<file path="src/rtl/dmem_arb_pkg.sv">
// Shared definitions for the dual-core data memory arbiter:
// FSM state encoding and core identifiers.
package dmem_arb_pkg;

  typedef enum logic [1:0] {
    ST_IDLE = 2'd0,
    ST_BUSY = 2'd1,
    ST_DONE = 2'd2
  } state_t;

  localparam logic CORE0 = 1'b0;
  localparam logic CORE1 = 1'b1;

endpackage

</file>
<file path="src/rtl/dmem_arbiter_rr_arb2.sv">
// Two-way round-robin pick. On a conflict the core named by prio wins;
// otherwise whichever core is requesting is chosen.
module rr_arb2
  import dmem_arb_pkg::*;
(
  input  logic req0,
  input  logic req1,
  input  logic prio,
  output logic grant_valid,
  output logic grant_id
);

  // Select the winning core from the current requests and priority
  always_comb begin
    grant_valid = req0 | req1;
    grant_id    = CORE0;
    if (req0 && req1) begin
      grant_id = prio;
    end else if (req1) begin
      grant_id = CORE1;
    end
  end

endmodule

</file>
<file path="src/rtl/dmem_arbiter.sv">
// Shares one single-port data memory between two cores. A granted core's
// request is copied into registered memory-port outputs, held until the
// memory signals ready, then acknowledged with a one-cycle pulse. Load data
// is captured per core and held until that core's next load completes.
module dmem_arbiter
  import dmem_arb_pkg::*;
#(
  parameter int AW = 32,
  parameter int DW = 32
) (
  input  logic          clk_i,
  input  logic          rst_i,
  input  logic          req0,
  input  logic          we0,
  input  logic [AW-1:0] addr0,
  input  logic [DW-1:0] wdata0,
  output logic [DW-1:0] rdata0,
  output logic          ack0,
  output logic          stall0,
  input  logic          req1,
  input  logic          we1,
  input  logic [AW-1:0] addr1,
  input  logic [DW-1:0] wdata1,
  output logic [DW-1:0] rdata1,
  output logic          ack1,
  output logic          stall1,
  output logic          mem_req,
  output logic          mem_we,
  output logic [AW-1:0] mem_addr,
  output logic [DW-1:0] mem_wdata,
  input  logic [DW-1:0] mem_rdata,
  input  logic          mem_ready
);

  state_t state;
  logic   grant;
  logic   prio;
  logic   grant_valid;
  logic   grant_id;

  rr_arb2 u_rr_arb2 (
    .req0        (req0),
    .req1        (req1),
    .prio        (prio),
    .grant_valid (grant_valid),
    .grant_id    (grant_id)
  );

  // Stall a core while its request is outstanding and not yet acknowledged
  always_comb begin
    stall0 = req0 & ~ack0;
    stall1 = req1 & ~ack1;
  end

  // Arbitration FSM: grant in IDLE, wait for ready in BUSY, ack in DONE
  always_ff @(posedge clk_i or posedge rst_i) begin
    if (rst_i) begin
      state     <= ST_IDLE;
      grant     <= CORE0;
      prio      <= CORE0;
      mem_req   <= 1'b0;
      mem_we    <= 1'b0;
      mem_addr  <= '0;
      mem_wdata <= '0;
      ack0      <= 1'b0;
      ack1      <= 1'b0;
      rdata0    <= '0;
      rdata1    <= '0;
    end else begin
      // Acks are single-cycle pulses; only the BUSY exit raises one
      ack0 <= 1'b0;
      ack1 <= 1'b0;
      case (state)
        ST_IDLE: begin
          if (grant_valid) begin
            grant   <= grant_id;
            mem_req <= 1'b1;
            if (grant_id == CORE1) begin
              mem_we    <= we1;
              mem_addr  <= addr1;
              mem_wdata <= wdata1;
            end else begin
              mem_we    <= we0;
              mem_addr  <= addr0;
              mem_wdata <= wdata0;
            end
            state <= ST_BUSY;
          end
        end
        ST_BUSY: begin
          // Memory-port fields stay frozen until the memory completes
          if (mem_ready) begin
            mem_req <= 1'b0;
            if (grant == CORE1) begin
              ack1 <= 1'b1;
              if (!mem_we) rdata1 <= mem_rdata;
            end else begin
              ack0 <= 1'b1;
              if (!mem_we) rdata0 <= mem_rdata;
            end
            state <= ST_DONE;
          end
        end
        ST_DONE: begin
          // The acked core's request is still high here, so it is not
          // sampled; the other core gets priority next time.
          prio  <= ~grant;
          state <= ST_IDLE;
        end
        default: begin
          state <= ST_IDLE;
        end
      endcase
    end
  end

endmodule

</file>
<file path="config.mk">
export PLATFORM = ihp-sg13g2
export DESIGN_NAME = dmem_arbiter
export DESIGN_NICKNAME = d
export VERILOG_FILES = /design/src/rtl/dmem_arb_pkg.sv /design/src/rtl/dmem_arbiter_rr_arb2.sv /design/src/rtl/dmem_arbiter.sv
export SDC_FILE = /design/constraint.sdc
export NUM_CORES = 1
export LEC_CHECK = 0
export ABC_AREA = 1
export BUFFER_PORTS_ARGS = -buffer_cell sg13g2_buf_4
export CORE_ASPECT_RATIO = 0.9
export CORE_MARGIN = 18
export CORE_UTILIZATION = 37
export CTS_CLUSTER_SIZE = 5
export DETAILED_ROUTE_END_ITERATION = 10
export GPL_TIMING_DRIVEN = 0
export HOLD_SLACK_MARGIN = 0.1
export PLACE_DENSITY = 0.61
export SETUP_SLACK_MARGIN = 0.1
export SYNTH_ARGS = -nofsm -noshare
export SYNTH_HDL_FRONTEND = slang
export SYNTH_SLANG_ARGS = --single-unit
</file>
<file path="constraint.sdc">
create_clock -name clk_i -period 5.1 [get_ports clk_i]
set_input_delay 0.51 -clock clk_i [delete_from_list [all_inputs] [get_ports clk_i]]
set_output_delay 0.51 -clock clk_i [all_outputs]
set_load 0.05 [all_outputs]
</file>
<file path="ihp-sg13g2_excerpts/config.mk">
# Some lines of ihp-sg13g2/config.mk
# The design's config.mk overrides what is set with ?=.
export DONT_USE_CELLS += \
sg13g2_lgcp_1 \
sg13g2_sighold \
sg13g2_slgcp_1 \
sg13g2_dfrbp_2
export CORE_MARGIN ?= 17.5
export PLACE_DENSITY ?= 0.65
export MIN_ROUTING_LAYER    ?= Metal2
export MAX_ROUTING_LAYER    ?= Metal5
</file>
<file path="ihp-sg13g2_excerpts/tech.lef">
# Some lines of ihp-sg13g2/lef/sg13g2_tech.lef
LAYER Metal2
  TYPE ROUTING ;
  DIRECTION VERTICAL ;
  PITCH 0.48 ;
  WIDTH 0.20 ;
END Metal2
LAYER Metal3
  TYPE ROUTING ;
  DIRECTION HORIZONTAL ;
  PITCH 0.42 ;
  WIDTH 0.20 ;
END Metal3
LAYER Metal4
  TYPE ROUTING ;
  DIRECTION VERTICAL ;
  PITCH 0.48 ;
  WIDTH 0.20 ;
END Metal4
LAYER Metal5
  TYPE ROUTING ;
  DIRECTION HORIZONTAL ;
  PITCH 0.42 ;
  WIDTH 0.20 ;
END Metal5
# Some lines of ihp-sg13g2/lef/sg13g2_stdcell.lef
SITE CoreSite
  CLASS CORE ;
  SIZE 0.48 BY 3.78 ;
END CoreSite
</file>
<file path="ihp-sg13g2_excerpts/setRC.tcl">
# Some lines of ihp-sg13g2/setRC.tcl
# kohm/um and pF/um, for estimates until the routed wires are extracted.
set_layer_rc -layer Metal2 -resistance 2.53519E-03 -capacitance 1.69121E-04
set_layer_rc -layer Metal3 -resistance 1.54329E-03 -capacitance 1.82832E-04
set_layer_rc -layer Metal4 -resistance 6.31424E-04 -capacitance 1.66454E-04
set_layer_rc -layer Metal5 -resistance 6.84051E-04 -capacitance 8.57431E-05
set_wire_rc -signal -resistance 2.07259E-03 -capacitance 1.73072E-04
set_wire_rc -clock -resistance 2.48603E-03 -capacitance 1.44812E-04
</file>
<file path="ihp-sg13g2_excerpts/cells.lib">
/* Parts of the Liberty data used for synthesis and timing (excerpt, values as in the source).
   Cells: for some kinds of gate, the type with the most total area after synthesis of run 1. It
   also covers part of the worst setup path after synthesis of run 1. Some of that path's arcs have
   their delay table, in full. The other tables are samples, cut to their first index points.
   Everything else is left out. */
/* ihp-sg13g2/lib/sg13g2_stdcell_typ_1p20V_25C.lib */
library (sg13g2_stdcell_typ_1p20V_25C) {
  delay_model : table_lookup;
  capacitive_load_unit (1,pf);
  leakage_power_unit : "1pW";
  time_unit : "1ns";
  voltage_unit : "1V";
  input_threshold_pct_fall : 50;
  input_threshold_pct_rise : 50;
  nom_temperature : 25;
  nom_voltage : 1.2;
  output_threshold_pct_fall : 50;
  output_threshold_pct_rise : 50;
  slew_lower_threshold_pct_fall : 20;
  slew_lower_threshold_pct_rise : 20;
  slew_upper_threshold_pct_fall : 80;
  slew_upper_threshold_pct_rise : 80;
  operating_conditions (sg13g2_stdcell_typ_1p20V_25C) {
    process : 1;
    temperature : 25;
    voltage : 1.2;
  }
  lu_table_template (TIMING_DELAY_7x7ds1) {
    variable_1 : input_net_transition;
    variable_2 : total_output_net_capacitance;
  }
  power_lut_template (passive_POWER_7x1ds1) {
    variable_1 : input_transition_time;
  }
  cell (sg13g2_buf_2) {
    area : 9.072;
    pin (X) {
      direction : "output";
      function : "A";
      max_capacitance : 0.6;
      timing () {
        related_pin : "A";
        timing_sense : positive_unate;
        timing_type : combinational;
        cell_rise (TIMING_DELAY_7x7ds1) {
          index_1 ("0.0186, 0.0966, 0.174, 0.3294, 0.6408, 1.263, 2.5074");
          index_2 ("0.001, 0.0468, 0.078, 0.1296, 0.216, 0.36, 0.6");
          values ( \
            "0.0560683, 0.126202, 0.169967, 0.241918, 0.362315, 0.562233, 0.895548", \
            "0.0935084, 0.164723, 0.20844, 0.280341, 0.400506, 0.601202, 0.934418", \
            "0.117733, 0.190429, 0.234213, 0.306203, 0.42641, 0.626761, 0.960431", \
            "0.152792, 0.229717, 0.272788, 0.344359, 0.46425, 0.664215, 0.997503", \
            "0.200937, 0.287749, 0.330368, 0.401223, 0.520785, 0.719891, 1.05289", \
            "0.26609, 0.368462, 0.411913, 0.48229, 0.601108, 0.800279, 1.13212", \
            "0.354724, 0.48041, 0.528316, 0.600564, 0.719995, 0.917843, 1.24889" \
          );
        }
      }
    }
    pin (A) {
      direction : "input";
      capacitance : 0.00261926;
      rise_capacitance : 0.002663;
      fall_capacitance : 0.00257552;
    }
  }
  cell (sg13g2_dfrbpq_1) {
    area : 48.9888;
    cell_leakage_power : 510.516;
    pin (Q) {
      direction : "output";
      function : "IQ";
      max_capacitance : 0.3;
    }
    pin (CLK) {
      direction : "input";
      capacitance : 0.00276968;
      rise_capacitance : 0.00296935;
      fall_capacitance : 0.00253673;
      internal_power () {
        rise_power (passive_POWER_7x1ds1) {
          index_1 ("0.0186, 0.0966");
          values ( \
            "0.0110468, 0.0106605" \
          );
        }
      }
    }
    pin (D) {
      direction : "input";
      capacitance : 0.00141962;
      rise_capacitance : 0.00140953;
      fall_capacitance : 0.00142972;
    }
    pin (RESET_B) {
      direction : "input";
      capacitance : 0.00508666;
      rise_capacitance : 0.00509659;
      fall_capacitance : 0.00507838;
    }
    ff (IQ,IQN) {
      clear : "RESET_B'";
      clocked_on : "CLK";
      next_state : "D";
    }
  }
  cell (sg13g2_inv_1) {
    area : 5.4432;
    cell_leakage_power : 63.0032;
    pin (Y) {
      direction : "output";
      function : "!(A)";
      max_capacitance : 0.3;
    }
    pin (A) {
      direction : "input";
      capacitance : 0.00286745;
      rise_capacitance : 0.0029192;
      fall_capacitance : 0.00281571;
    }
  }
  cell (sg13g2_nand2_1) {
    area : 7.2576;
    cell_leakage_power : 81.2456;
    pin (Y) {
      direction : "output";
      function : "!(A*B)";
      max_capacitance : 0.3;
    }
    pin (A) {
      direction : "input";
      capacitance : 0.00288593;
      rise_capacitance : 0.00292764;
      fall_capacitance : 0.00284422;
    }
    pin (B) {
      direction : "input";
      capacitance : 0.00297812;
      rise_capacitance : 0.00309603;
      fall_capacitance : 0.0028602;
    }
  }
  cell (sg13g2_nor2b_1) {
    area : 9.072;
    pin (Y) {
      direction : "output";
      function : "!(A+!B_N)";
      max_capacitance : 0.3;
      timing () {
        related_pin : "B_N";
        timing_sense : positive_unate;
        timing_type : combinational;
        cell_rise (TIMING_DELAY_7x7ds1) {
          index_1 ("0.0186, 0.0966, 0.174, 0.3294, 0.6408, 1.263, 2.5074");
          index_2 ("0.001, 0.0234, 0.039, 0.0648, 0.108, 0.18, 0.3");
          values ( \
            "0.0718906, 0.203199, 0.292994, 0.441362, 0.689935, 1.10338, 1.79305", \
            "0.105429, 0.236985, 0.327056, 0.475574, 0.724119, 1.13847, 1.82787", \
            "0.126989, 0.258726, 0.348764, 0.49739, 0.746092, 1.15988, 1.85035", \
            "0.15766, 0.290193, 0.380441, 0.529099, 0.777586, 1.19165, 1.88131", \
            "0.199678, 0.335331, 0.425212, 0.574097, 0.822785, 1.23694, 1.92687", \
            "0.257633, 0.399417, 0.489182, 0.638048, 0.887326, 1.3009, 1.99071", \
            "0.33249, 0.488753, 0.578974, 0.728364, 0.977157, 1.39116, 2.08124" \
          );
        }
      }
    }
    pin (A) {
      direction : "input";
      capacitance : 0.00292348;
      rise_capacitance : 0.00299738;
      fall_capacitance : 0.00284958;
    }
    pin (B_N) {
      direction : "input";
      capacitance : 0.00226593;
      rise_capacitance : 0.00229613;
      fall_capacitance : 0.00223574;
    }
  }
}
</file>
* Yosys cells after proc, flatten, opt, wreduce, memory -nomap -nowiden
Cells that the tools add are included. W data, S select, Z words.
Storage, ports and cells: bits in latches 0, memories kept 0, output and inout bits 134, flip-flop bits (word level) 136, memory bits (writable) 0, word-level logic and storage cells 47, ROM bits 0
Cells by class: shift operators 0, bitwise logic cells 7, divide/modulo/power cells 0, multiply operators 0, reductions and logical operators 8, add/sub/neg operators 0, $lt $le $gt $ge 0, eq/ne operators 4, muxes and demuxes 17
Operators by type and width (number):
- $mux W32 | 2
- $mux W1 | 11
- $reduce_and A4 Y1 | 2
- $mux W2 | 2
- $ne A2 B2 Y1 const B | 2
- $not A1 Y1 | 4
- $pmux W2 S2 | 1
- $reduce_and A2 Y1 | 2
- $reduce_and A3 Y1 | 1
- $and A1 B1 Y1 | 2
- $eq A2 B1 Y1 const B | 1
- $eq A2 B2 Y1 const B | 1
- $logic_not A2 Y1 | 1
- $pmux W1 S2 | 1
- $reduce_bool A2 Y1 | 1
- $logic_and A1 B1 Y1 | 1
- $or A1 B1 Y1 | 1

* Depth between registers and ports, before layout
Gate-level depths: netlist of run 1.
depth in word-level cells 3, depth in mapped cells 9, mapped depth without buffers 6

* Modules after synthesis
Synthesis of run 1 repeated with hierarchy kept, for this count alone.
Unflattened totals: cells, all modules 670, area, all modules 11583.1 um^2
By module, submodules not included:
- dmem_arbiter | cells each 666, sequential area each 6662.5 um^2, area each 11541.4 um^2, instances 1
- rr_arb2 | cells each 4, sequential area each 0.0 um^2, area each 41.7 um^2, instances 1

* Worst setup path after synthesis of run 1
Ideal clock, no wire load.
kind input to output, start point input port req1, end point output port stall1, path slack 3.401 ns, arrival time 1.189 ns, path buffers 3, stages on the path 4, cell sequence buf_2 -> buf_2 -> buf_2 -> nor2b_1
On the way: word-level cells in the longest chain between the ends 1
RTL lines:
- start, declared | line dmem_arbiter.sv:20 | input logic req1,
- $and A1 B1 Y1 | line dmem_arbiter.sv:52 | stall1 = req1 & ~ack1;
- end, declared | line dmem_arbiter.sv:26 | output logic stall1,
No other way between the ends.

* Worst setup path in the final report of run 1
Same ends and word-level chain as after synthesis.

* Cells and area after synthesis of run 1, for the excerpt's cell types
Instances and area:
- dfrbpq_1 | number 136, area of all instances 6662.5 um^2
- nand2_1 | number 328, area of all instances 2380.5 um^2
- inv_1 | number 137, area of all instances 745.7 um^2
- buf_2 | number 24, area of all instances 217.7 um^2
- nor2b_1 | number 2, area of all instances 18.1 um^2
- types not in the excerpt (12) | number 243, area of all instances 2342.4 um^2
- total | number 870, area of all instances 12367.0 um^2

* Slew, load and delay along the worst setup path after synthesis of run 1
Ideal clock, no wire load.
Launch: kind input to output, arrival at the input port 0.5100 ns
Arc by arc:
- buf_2 | timing arc A to X, edge in and out rise to rise, slew at the input 0.0000 ns, fanout 5, load capacitance 0.0134 pF, cell delay 0.0660 ns
- buf_2 | timing arc A to X, edge in and out rise to rise, slew at the input 0.0383 ns, fanout 10, load capacitance 0.0282 pF, cell delay 0.1074 ns
- buf_2 | timing arc A to X, edge in and out rise to rise, slew at the input 0.0684 ns, fanout 10, load capacitance 0.0303 pF, cell delay 0.1253 ns
- nor2b_1 | timing arc B_N to Y, edge in and out rise to rise, slew at the input 0.0730 ns, fanout 1, load capacitance 0.0500 pF, cell delay 0.3801 ns
At the end point: arrival time 1.1888 ns, required time 4.5900 ns, path slack 3.4012 ns

==> out/summary.txt, run 1 <==
Core Rows -> 45
Slew @ Worst Pin -> 0.2565 ns
#FFs+latches synth -> 136
worst hold stages -> 2
routed len/inst -> 28.46 µm
H-tree levels -> 5
slowest cell delay on critical path -> 0.22 ns
cell family with the largest share of critical-path delay -> buffers and inverters
Cell Pwr Density -> 315.1 nW/µm²
Syn. warnings -> 1
Max VDD drop -> 7.806 mV
vias in the first global route -> 7248
Post-synth top cells -> nand2_1, nand3_1, inv_1
final setup fails -> 0
fraction of layout cells with a size suffix above 1 -> 30.18%
synth top area cells -> dfrbpq_1, nand2_1, nand3_1
LEAKAGE -> 1011 nW
PostCTS Resize Cnt -> 0
ordered cell list for the critical path -> buf_2 > buf_2 > buf_1 > buf_2 > nor2b_1 > buf_4
I/O pin count -> 301
Hold Path Sink -> rdata0[4]
Die Area -> 47900 µm²
Placed Instances -> 1245
Mapped Avg Cell Area -> 14.21 µm²
ant diodes -> 0
final std cells w/o fill -> 1302
RePlAce Congestion -> 0.5374
Synth area leader -> dfrbpq_1
Slowest cell on crit path -> buf_1
worst r2r src -> state[0]
outcome -> finished, violations left
area of the multi-input gates -> 4280 µm²
library cells used by synthesis -> 17
core box area -> 32660 µm²
DRC Markers -> 0
f_max -> 542.1 MHz
initial core utilization -> 37.87%
Worst R2R End -> mem_wdata[26]
Slew HR -> 89.77%
Final Max Slew Viols -> 0
worst skew pair latency -> 0.37 ns
min Tclk post-route -> 1.845 ns
Hold WC Path Type -> flip-flop to flip-flop
syn nets -> 1037
DRT iter0 DRCs -> 261
CTS tree -> done
failing checks -> fanout limit
Mapped Area -> 12370 µm²
Clock Tree Buf Depth -> 3
CP arrival -> 1.33 ns
Tap Cells -> 0
most common cell in the synthesized netlist -> nand2_1
drt pass-1 iters -> 4
Reg2Reg Depth -> 10
Crit path required time -> 4.59 ns
Synth Flop Type -> dfrbpq_1
initial antenna violation count -> 0
final setup TNS -> 0 ns
total power -> 5.927 mW
Die X -> 228.7 µm
first-pass GRT wire length -> 54420 µm
cts hold-fix bufs -> 0
worst hold slack -> 0.2852 ns
CTS Buf Count -> 49
Tcrit/Tclk final -> 36.17%
synthesized instance count -> 870
reg-to-reg slack, setup -> 3.71 ns
Buffers on Ports -> 299
register area -> 6662 µm²
via count -> 6882
kind of critical path -> input pin to output pin
chip height -> 209.4 µm
post-route antenna net violation count -> 0
sequential element share of the synthesized area -> 53.87%
Critical path buffers and inverters -> 5
max cap viols -> 0
Worst Setup End Kind -> output pin
Layout area overhead -> 52.07%
utilization after layout -> 57.58%
startpoint types -> input pin
Clock Sinks -> 136
CP dominant cell by count -> buf_2
Via density -> 5.286
final hold vios -> 0
hpwl dp -> 30260 µm
hold path start -> rdata0[4]
RSZ-0062 raised after global routing -> false
max-fanout violation count -> 1
Final Skew -> 0.006426 ns
Reg clk slew, reported paths -> 0.02 ns
area share of the largest cell type after synthesis -> 53.87%
final-layout fill cell count -> 1846
Root Buffer -> buf_8
post-layout net count -> 1463
CP Max Fanout -> 8
largest net degree at the start of global routing -> 17
Tot GR Track Use -> 10.12%
total gr overflow -> 0
Post-CTS Setup Inserts -> 0
Total Wirelength -> 37060 µm
## where the power goes
part / switching, mW / internal [mW]
Sequential: 0.173 / 2.13
Clock: 0.402 / 0.933
Combinational: 1.46 / 0.832
Total: 2.03 / 3.89
## registers in the layout, indices dropped and copies added (netlist names)
signal / count
prio: 1
mem_wdata: 32
mem_addr: 32
mem_we: 1
state: 2
ack0: 1
rdata1: 32
grant: 1
mem_req: 1
rdata0: 32
ack1: 1
## cell type report
class                      instances  area share, %
inverter                         139          4.062
clock buffer                      49          7.998
clock inverter                     8         0.2315
timing repair buffer             375          26.01
sequential                       136          35.43
multi-input combinational        537          22.76
buffer                            58          3.512
## worst reg2reg max path: stages (launching register included)
cell and delay (ns):
dfrbpq_1 0.18, inv_1 0.05, nand2_1 0.05, nor2_1 0.06
buf_4 0.13, buf_8 0.09, buf_1 0.18, buf_2 0.14
buf_1 0.18, nand3_1 0.15, nand2_1 0.05
## how the worst max path moves through the flow
stage	end	slack, ns	from	cells past startpoint
floorplan	ack0	2.06	rst_i	1
global placement	rdata0[14]	0.87	rst_i	2
detailed placement	stall1	3.24	req1	6
CTS	stall1	3.25	req1	6
global route	stall1	3.17	req1	6
finish	stall1	3.26	req1	6
## stage by stage
step           cell area [µm²]  setup slack [ns]
3_5_place_dp             17260             3.242
6_report                 18810             3.255
3_3_place_gp             16710            0.8724
5_1_grt                  18810             3.167
4_1_cts                  18810             3.247
2_1_floorplan            12370             2.060
## layer usage
layer	GRT usage, %	wire, µm
Metal2	23.79	19460
Metal3	17.09	17060
Metal4	0.1877	520
Metal5	0	16
## cells by family after synthesis
kind of cell    Yosys count  synth area share, %
buf+inv                 197                11.52
simple gates            533                34.29
flops                   136                53.87
compound gates            4               0.3228
## placed cells by master (no fill, tap or decap), types with 2 or more instances in the layout
cell      netlist  routed
nor2_1          4       4
dfrbpq_1      136     136
buf_4           9     308
inv_1         137     145
buf_2          24      24
nand2_1       328     328
buf_8           8      41
nor2_2          2       2
nand4_1         2       2
o21ai_1         2       2
buf_1          17      93
nor2b_1         2       2
buf_16          0      16
nand3_1       195     195
Note: power is estimated with default switching activity, not from simulation.
==> run 2: changes to the inputs <==
==> constraint.sdc (replaced) <==
create_clock -name clk_i -period 1.9 [get_ports clk_i]
set_input_delay 0.19 -clock clk_i [delete_from_list [all_inputs] [get_ports clk_i]]
set_output_delay 0.19 -clock clk_i [all_outputs]
set_load 0.05 [all_outputs]
==> run 2 against run 1 <==
Against the previous run:
- the run still ends with fanout limit unresolved
- routed wire length is 6.0% higher
- global-route usage is 0.69 points higher
- non-clock buffer count is 135 higher
- largest power group is now combinational cells
- power grew to 2.8 times the previous value
- hold slack worse by 0.17 ns
- cell count is 10% higher
- sequential cell count stayed put
- clock power grew to 2.7 times the previous value
- clock-buffer cell count stayed put
- critical endpoint is now mem_addr[0]
- design area is 12% higher
==> out/summary.txt, run 2 (synthesized netlist as in run 1, its figures left out) <==
cell family with the largest share of critical-path delay -> buffers and inverters
slowest cell delay on critical path -> 0.40 ns
RSZ-0062 raised after global routing -> false
max-fanout violation count -> 1
initial antenna violation count -> 0
Tot GR Track Use -> 10.80%
Crit path required time -> 2.15 ns
initial core utilization -> 37.87%
Die Area -> 47900 µm²
kind of critical path -> flip-flop to flip-flop
Tap Cells -> 0
worst skew pair latency -> 0.37 ns
CP Max Fanout -> 8
failing checks -> fanout limit
utilization after layout -> 64.32%
max cap viols -> 0
Slew HR -> 88.94%
Total Wirelength -> 39280 µm
CTS Buf Count -> 49
f_max -> 598.0 MHz
WL Metal2 -> 21350 µm
final-layout fill cell count -> 1672
worst hold slack -> 0.1118 ns
routed len/inst -> 27.33 µm
Die X -> 228.7 µm
Core Rows -> 45
drt pass-1 iters -> 4
min Tclk post-route -> 1.672 ns
Slowest cell on crit path -> dlygate4sd3_1
ordered cell list for the critical path -> inv_4 > nand2_1 > nor2_1 > buf_4 > buf_8 > buf_2 > buf_2 > buf_1 > nand3_1 > dlygate4sd3_1 > nand2_1
CP arrival -> 1.92 ns
RePlAce Congestion -> 0.5474
Slew @ Worst Pin -> 0.2774 ns
most common cell after layout, fill and taps aside -> nand2_1
Cell Pwr Density -> 777.1 nW/µm²
outcome -> finished, violations left
design area -> 21010 µm²
Clock Tree Buf Depth -> 3
fraction of layout cells with a size suffix above 1 -> 27.56%
final setup fails -> 0
WL Metal3 -> 16940 µm
Via density -> 5.156
final hold vios -> 0
I/O pin count -> 301
most frequent cells in the layout -> nand2_1, buf_4, nand3_1
Final Max Slew Viols -> 0
Clock Sinks -> 136
hpwl dp -> 30620 µm
H-tree levels -> 5
total power -> 16.32 mW
Reg clk slew, reported paths -> 0.02 ns
Layout area overhead -> 69.86%
DRT iter0 DRCs -> 389
startpoint types -> flip-flop
Buffers on Ports -> 299
DP Area -> 17270 µm²
ant diodes -> 0
Critical path buffers and inverters -> 7
Post-Place Setup Slack -> 0.3951 ns
Max VDD drop -> 13.85 mV
Hold WC Path Type -> input pin to flip-flop
CTS tree -> done
Tcrit/Tclk final -> 88.02%
post-layout net count -> 1598
Final Skew -> 0.008194 ns
post-route antenna net violation count -> 0
final worst setup slack -> 0.2277 ns
Worst Setup End Kind -> flip-flop
DRC Markers -> 0
chip height -> 209.4 µm
via count -> 7409
largest net degree at the start of global routing -> 17
Metal4 Wirelength -> 963 µm
first-pass GRT wire length -> 58900 µm
Root Buffer -> buf_8
vias in the first global route -> 7846
LEAKAGE -> 935.3 nW
total gr overflow -> 0
core box area -> 32660 µm²
Post-CTS Setup Inserts -> 0
-- run 2: final cells by class --
class                           instances  area (µm²)  share of cell area (%)
Inverter                              139       765.7                   3.645
Timing Repair Buffer                  510        7091                   33.75
Sequential cell                       136        6662                   31.72
Clock buffer                           49        1504                   7.160
Clock inverter                          8       43.55                  0.2073
Buffer                                 58       660.4                   3.144
Multi-Input combinational cell        537        4280                   20.37
-- run 2: routing by layer --
| metal | up-vias | global-route usage [%] | part of all wire (%) |
|---|---|---|---|
| Metal5 | - | 0 | 0.069 |
| Metal4 | 2 | 0 | 2.5 |
| Metal3 | 143 | 17.15 | 43 |
| Metal2 | 3358 | 26.96 | 54 |
| Metal1 | 3906 | - | - |
-- run 2: repair_timing --
item,4_1_cts,5_1_grt
endpoints found under the hold margin,131,1
gates resized for setup,0,2
hold buffers,133,1
setup endpoints to repair,0,9
-- run 2: worst min-delay path, delay by kind of cell --
kind / cells / cell delay [ns]
AND/OR/NAND/NOR: 3 / 0.16
buffers and inverters: 2 / 0.09
-- run 2: power by group --
group	switching, mW	internal [mW]
logic	3.98	2.57
clock network	1.08	2.50
registers	0.478	5.71
total	5.53	10.8
-- run 2: stage by stage --
| step | TNS (ns) | instances |
|---|---|---|
| 3_3_place_gp | -38.72 | 1169 |
| 3_5_place_dp | 0 | 1246 |
| 4_1_cts | 0 | 1436 |
| 5_1_grt | 0 | 1437 |
| 6_report | 0 | 1437 |
| 2_1_floorplan | 0 | 870 |
-- run 2: final timing paths --
check / depth (start not counted) / to / startpoint / slack, ns
setup / recovery: 11 / mem_addr[0] / state[1] / 0.23
hold / removal: 5 / mem_wdata[26] / wdata1[26] / 0.11
setup reg to reg: 11 / mem_addr[0] / state[1] / 0.23
hold reg to reg: 2 / rdata1[25] / rdata1[25] / 0.28
max in group asynchronous: 6 / mem_addr[27] / rst_i / 0.79
min in group asynchronous: 3 / mem_wdata[26] / rst_i / 0.20
==> run 3: changes to the inputs <==
--- a/config.mk
+++ b/config.mk
@@ -12,7 +12,6 @@
 export CORE_UTILIZATION = 37
 export CTS_CLUSTER_SIZE = 5
 export DETAILED_ROUTE_END_ITERATION = 10
-export GPL_TIMING_DRIVEN = 0
 export HOLD_SLACK_MARGIN = 0.1
 export PLACE_DENSITY = 0.61
 export SETUP_SLACK_MARGIN = 0.1
==> run 3 against run 2 <==
Against the previous run:
- the flow still finishes with violations (fanout limit)
- clock skew shrank 0.0023 ns
- setup slack improved by 0.061 ns
- non-clock buffer count down 39
- sequential power about the same
- design area fell by 3.0%
- cell count down 2.7%
- utilization shrank 1.9 points
- via count fell by 3.4%
- first-iteration DRC count fell by 8.5%
==> out/summary.txt, run 3 (synthesized netlist as in run 1, its figures left out) <==
outcome -> finished, violations left
failing checks -> fanout limit
CP arrival -> 1.86 ns
most common cell after layout, fill and taps aside -> nand2_1
CTS Buf Count -> 49
GR Util Metal3 -> 15.24%
final hold vios -> 0
kind of critical path -> flip-flop to flip-flop
Clock Sinks -> 136
RSZ-0062 raised after global routing -> false
Final Skew -> 0.005848 ns
startpoint types -> flip-flop
max cap viols -> 0
worst skew pair latency -> 0.37 ns
hpwl dp -> 28700 µm
min Tclk post-route -> 1.611 ns
Root Buffer -> buf_8
Slew HR -> 75.73%
final setup fails -> 0
Reg2Reg Depth -> 9
Via density -> 5.117
first-pass GRT wire length -> 54960 µm
max-fanout violation count -> 1
Metal4 usage -> 0.1430%
total gr overflow -> 0
routed len/inst -> 25.96 µm
Die Area -> 47900 µm²
LEAKAGE -> 953.2 nW
design area -> 20370 µm²
drt pass-1 iters -> 4
Hold WC Path Type -> input pin to async pin
Buffers on Ports -> 300
f_max -> 620.6 MHz
vias in the first global route -> 7702
Tap Cells -> 0
post-layout net count -> 1559
Core Rows -> 45
initial antenna violation count -> 0
DRT iter0 DRCs -> 356
Max VDD drop -> 20.61 mV
Reg clk slew, reported paths -> 0.03 ns
fraction of layout cells with a size suffix above 1 -> 25.75%
DRC Markers -> 0
CTS tree -> done
RePlAce Congestion -> 0.5531
post-route antenna net violation count -> 0
Tcrit/Tclk final -> 84.81%
core box area -> 32660 µm²
Slew @ Worst Pin -> 0.6086 ns
most frequent cells in the layout -> nand2_1, buf_4, nand3_1
largest net degree at the start of global routing -> 17
I/O pin count -> 301
most crowded layer after global routing -> Metal2
initial core utilization -> 37.87%
chip height -> 209.4 µm
GR Layer Usage Metal2 -> 25.80%
Cell Pwr Density -> 778.8 nW/µm²
Layout area overhead -> 64.72%
H-tree levels -> 5
Worst Setup End Kind -> flip-flop
final setup TNS -> 0 ns
via count -> 7154
Die X -> 228.7 µm
Total Wirelength -> 36290 µm
CP Max Fanout -> 8
Crit path required time -> 2.15 ns
Tot GR Track Use -> 10.05%
Final Max Slew Viols -> 0
DP Area -> 16890 µm²
ant diodes -> 0
reg-to-reg slack, setup -> 0.29 ns
Clock Tree Buf Depth -> 3
## run 3: report_power, final
| part | internal (mW) | switching (mW) |
|---|---|---|
| registers | 5.71 | 0.498 |
| logic | 2.29 | 3.82 |
| clock network | 2.50 | 1.04 |
## run 3: final timing paths
check,to,startpoint
worst max-delay path,mem_addr[6],state[0]
min in group clk_i,mem_addr[12],addr0[12]
worst max register to register,mem_addr[6],state[0]
max in group asynchronous,rdata0[7],rst_i
worst min-delay path,mem_addr[16],rst_i
worst min register to register,rdata1[26],rdata1[26]
## run 3: through the flow
step	instances	hold WS (ns)	utilization [%]	power (mW)	worst slack (ns)
floorplan	870	0.2678	-	9.716	0.3147
global placement	1223	0.2776	51.72	12.07	0.5152
detailed placement	1223	0.2813	51.72	12.12	0.5131
CTS	1398	0.1000	62.36	15.97	0.2493
global route	1398	0.1019	62.37	16.57	0.1088
finish	1398	0.1060	62.37	15.86	0.2886
## run 3: what timing repair did
action                                  in CTS  in global routing
resized for setup                            0                  1
endpoints found under the hold margin      129                  0
setup buffers                                0                  0
endpoints found under the setup margin       0                  1
hold buffers                               118                  0
## run 3: cell type report
class	count	area, µm²
Clock buffer	49	1504
Timing Repair Buffer	529	7111
Inverter	139	765.7
Clock inverter	8	43.55
Multi-Input combinational cell	537	4284
Sequential cell	136	6662
Fill cell	1726	12290
## run 3: worst max-delay path: stages (launching register included)
cell and delay (ns):
dfrbpq_1 0.17, inv_1 0.05, nand2_1 0.06, nor2_1 0.09, buf_2 0.15, buf_1 0.17, buf_1 0.21, nand3_1 0.13
dlygate4sd3_1 0.41, nand2_1 0.04
## run 3: metal layers
layer   wire length [µm]  vias up
Metal5                 0        -
Metal2             20150     3224
Metal4               883        0
Metal3             15260       99
Metal1                 -     3831
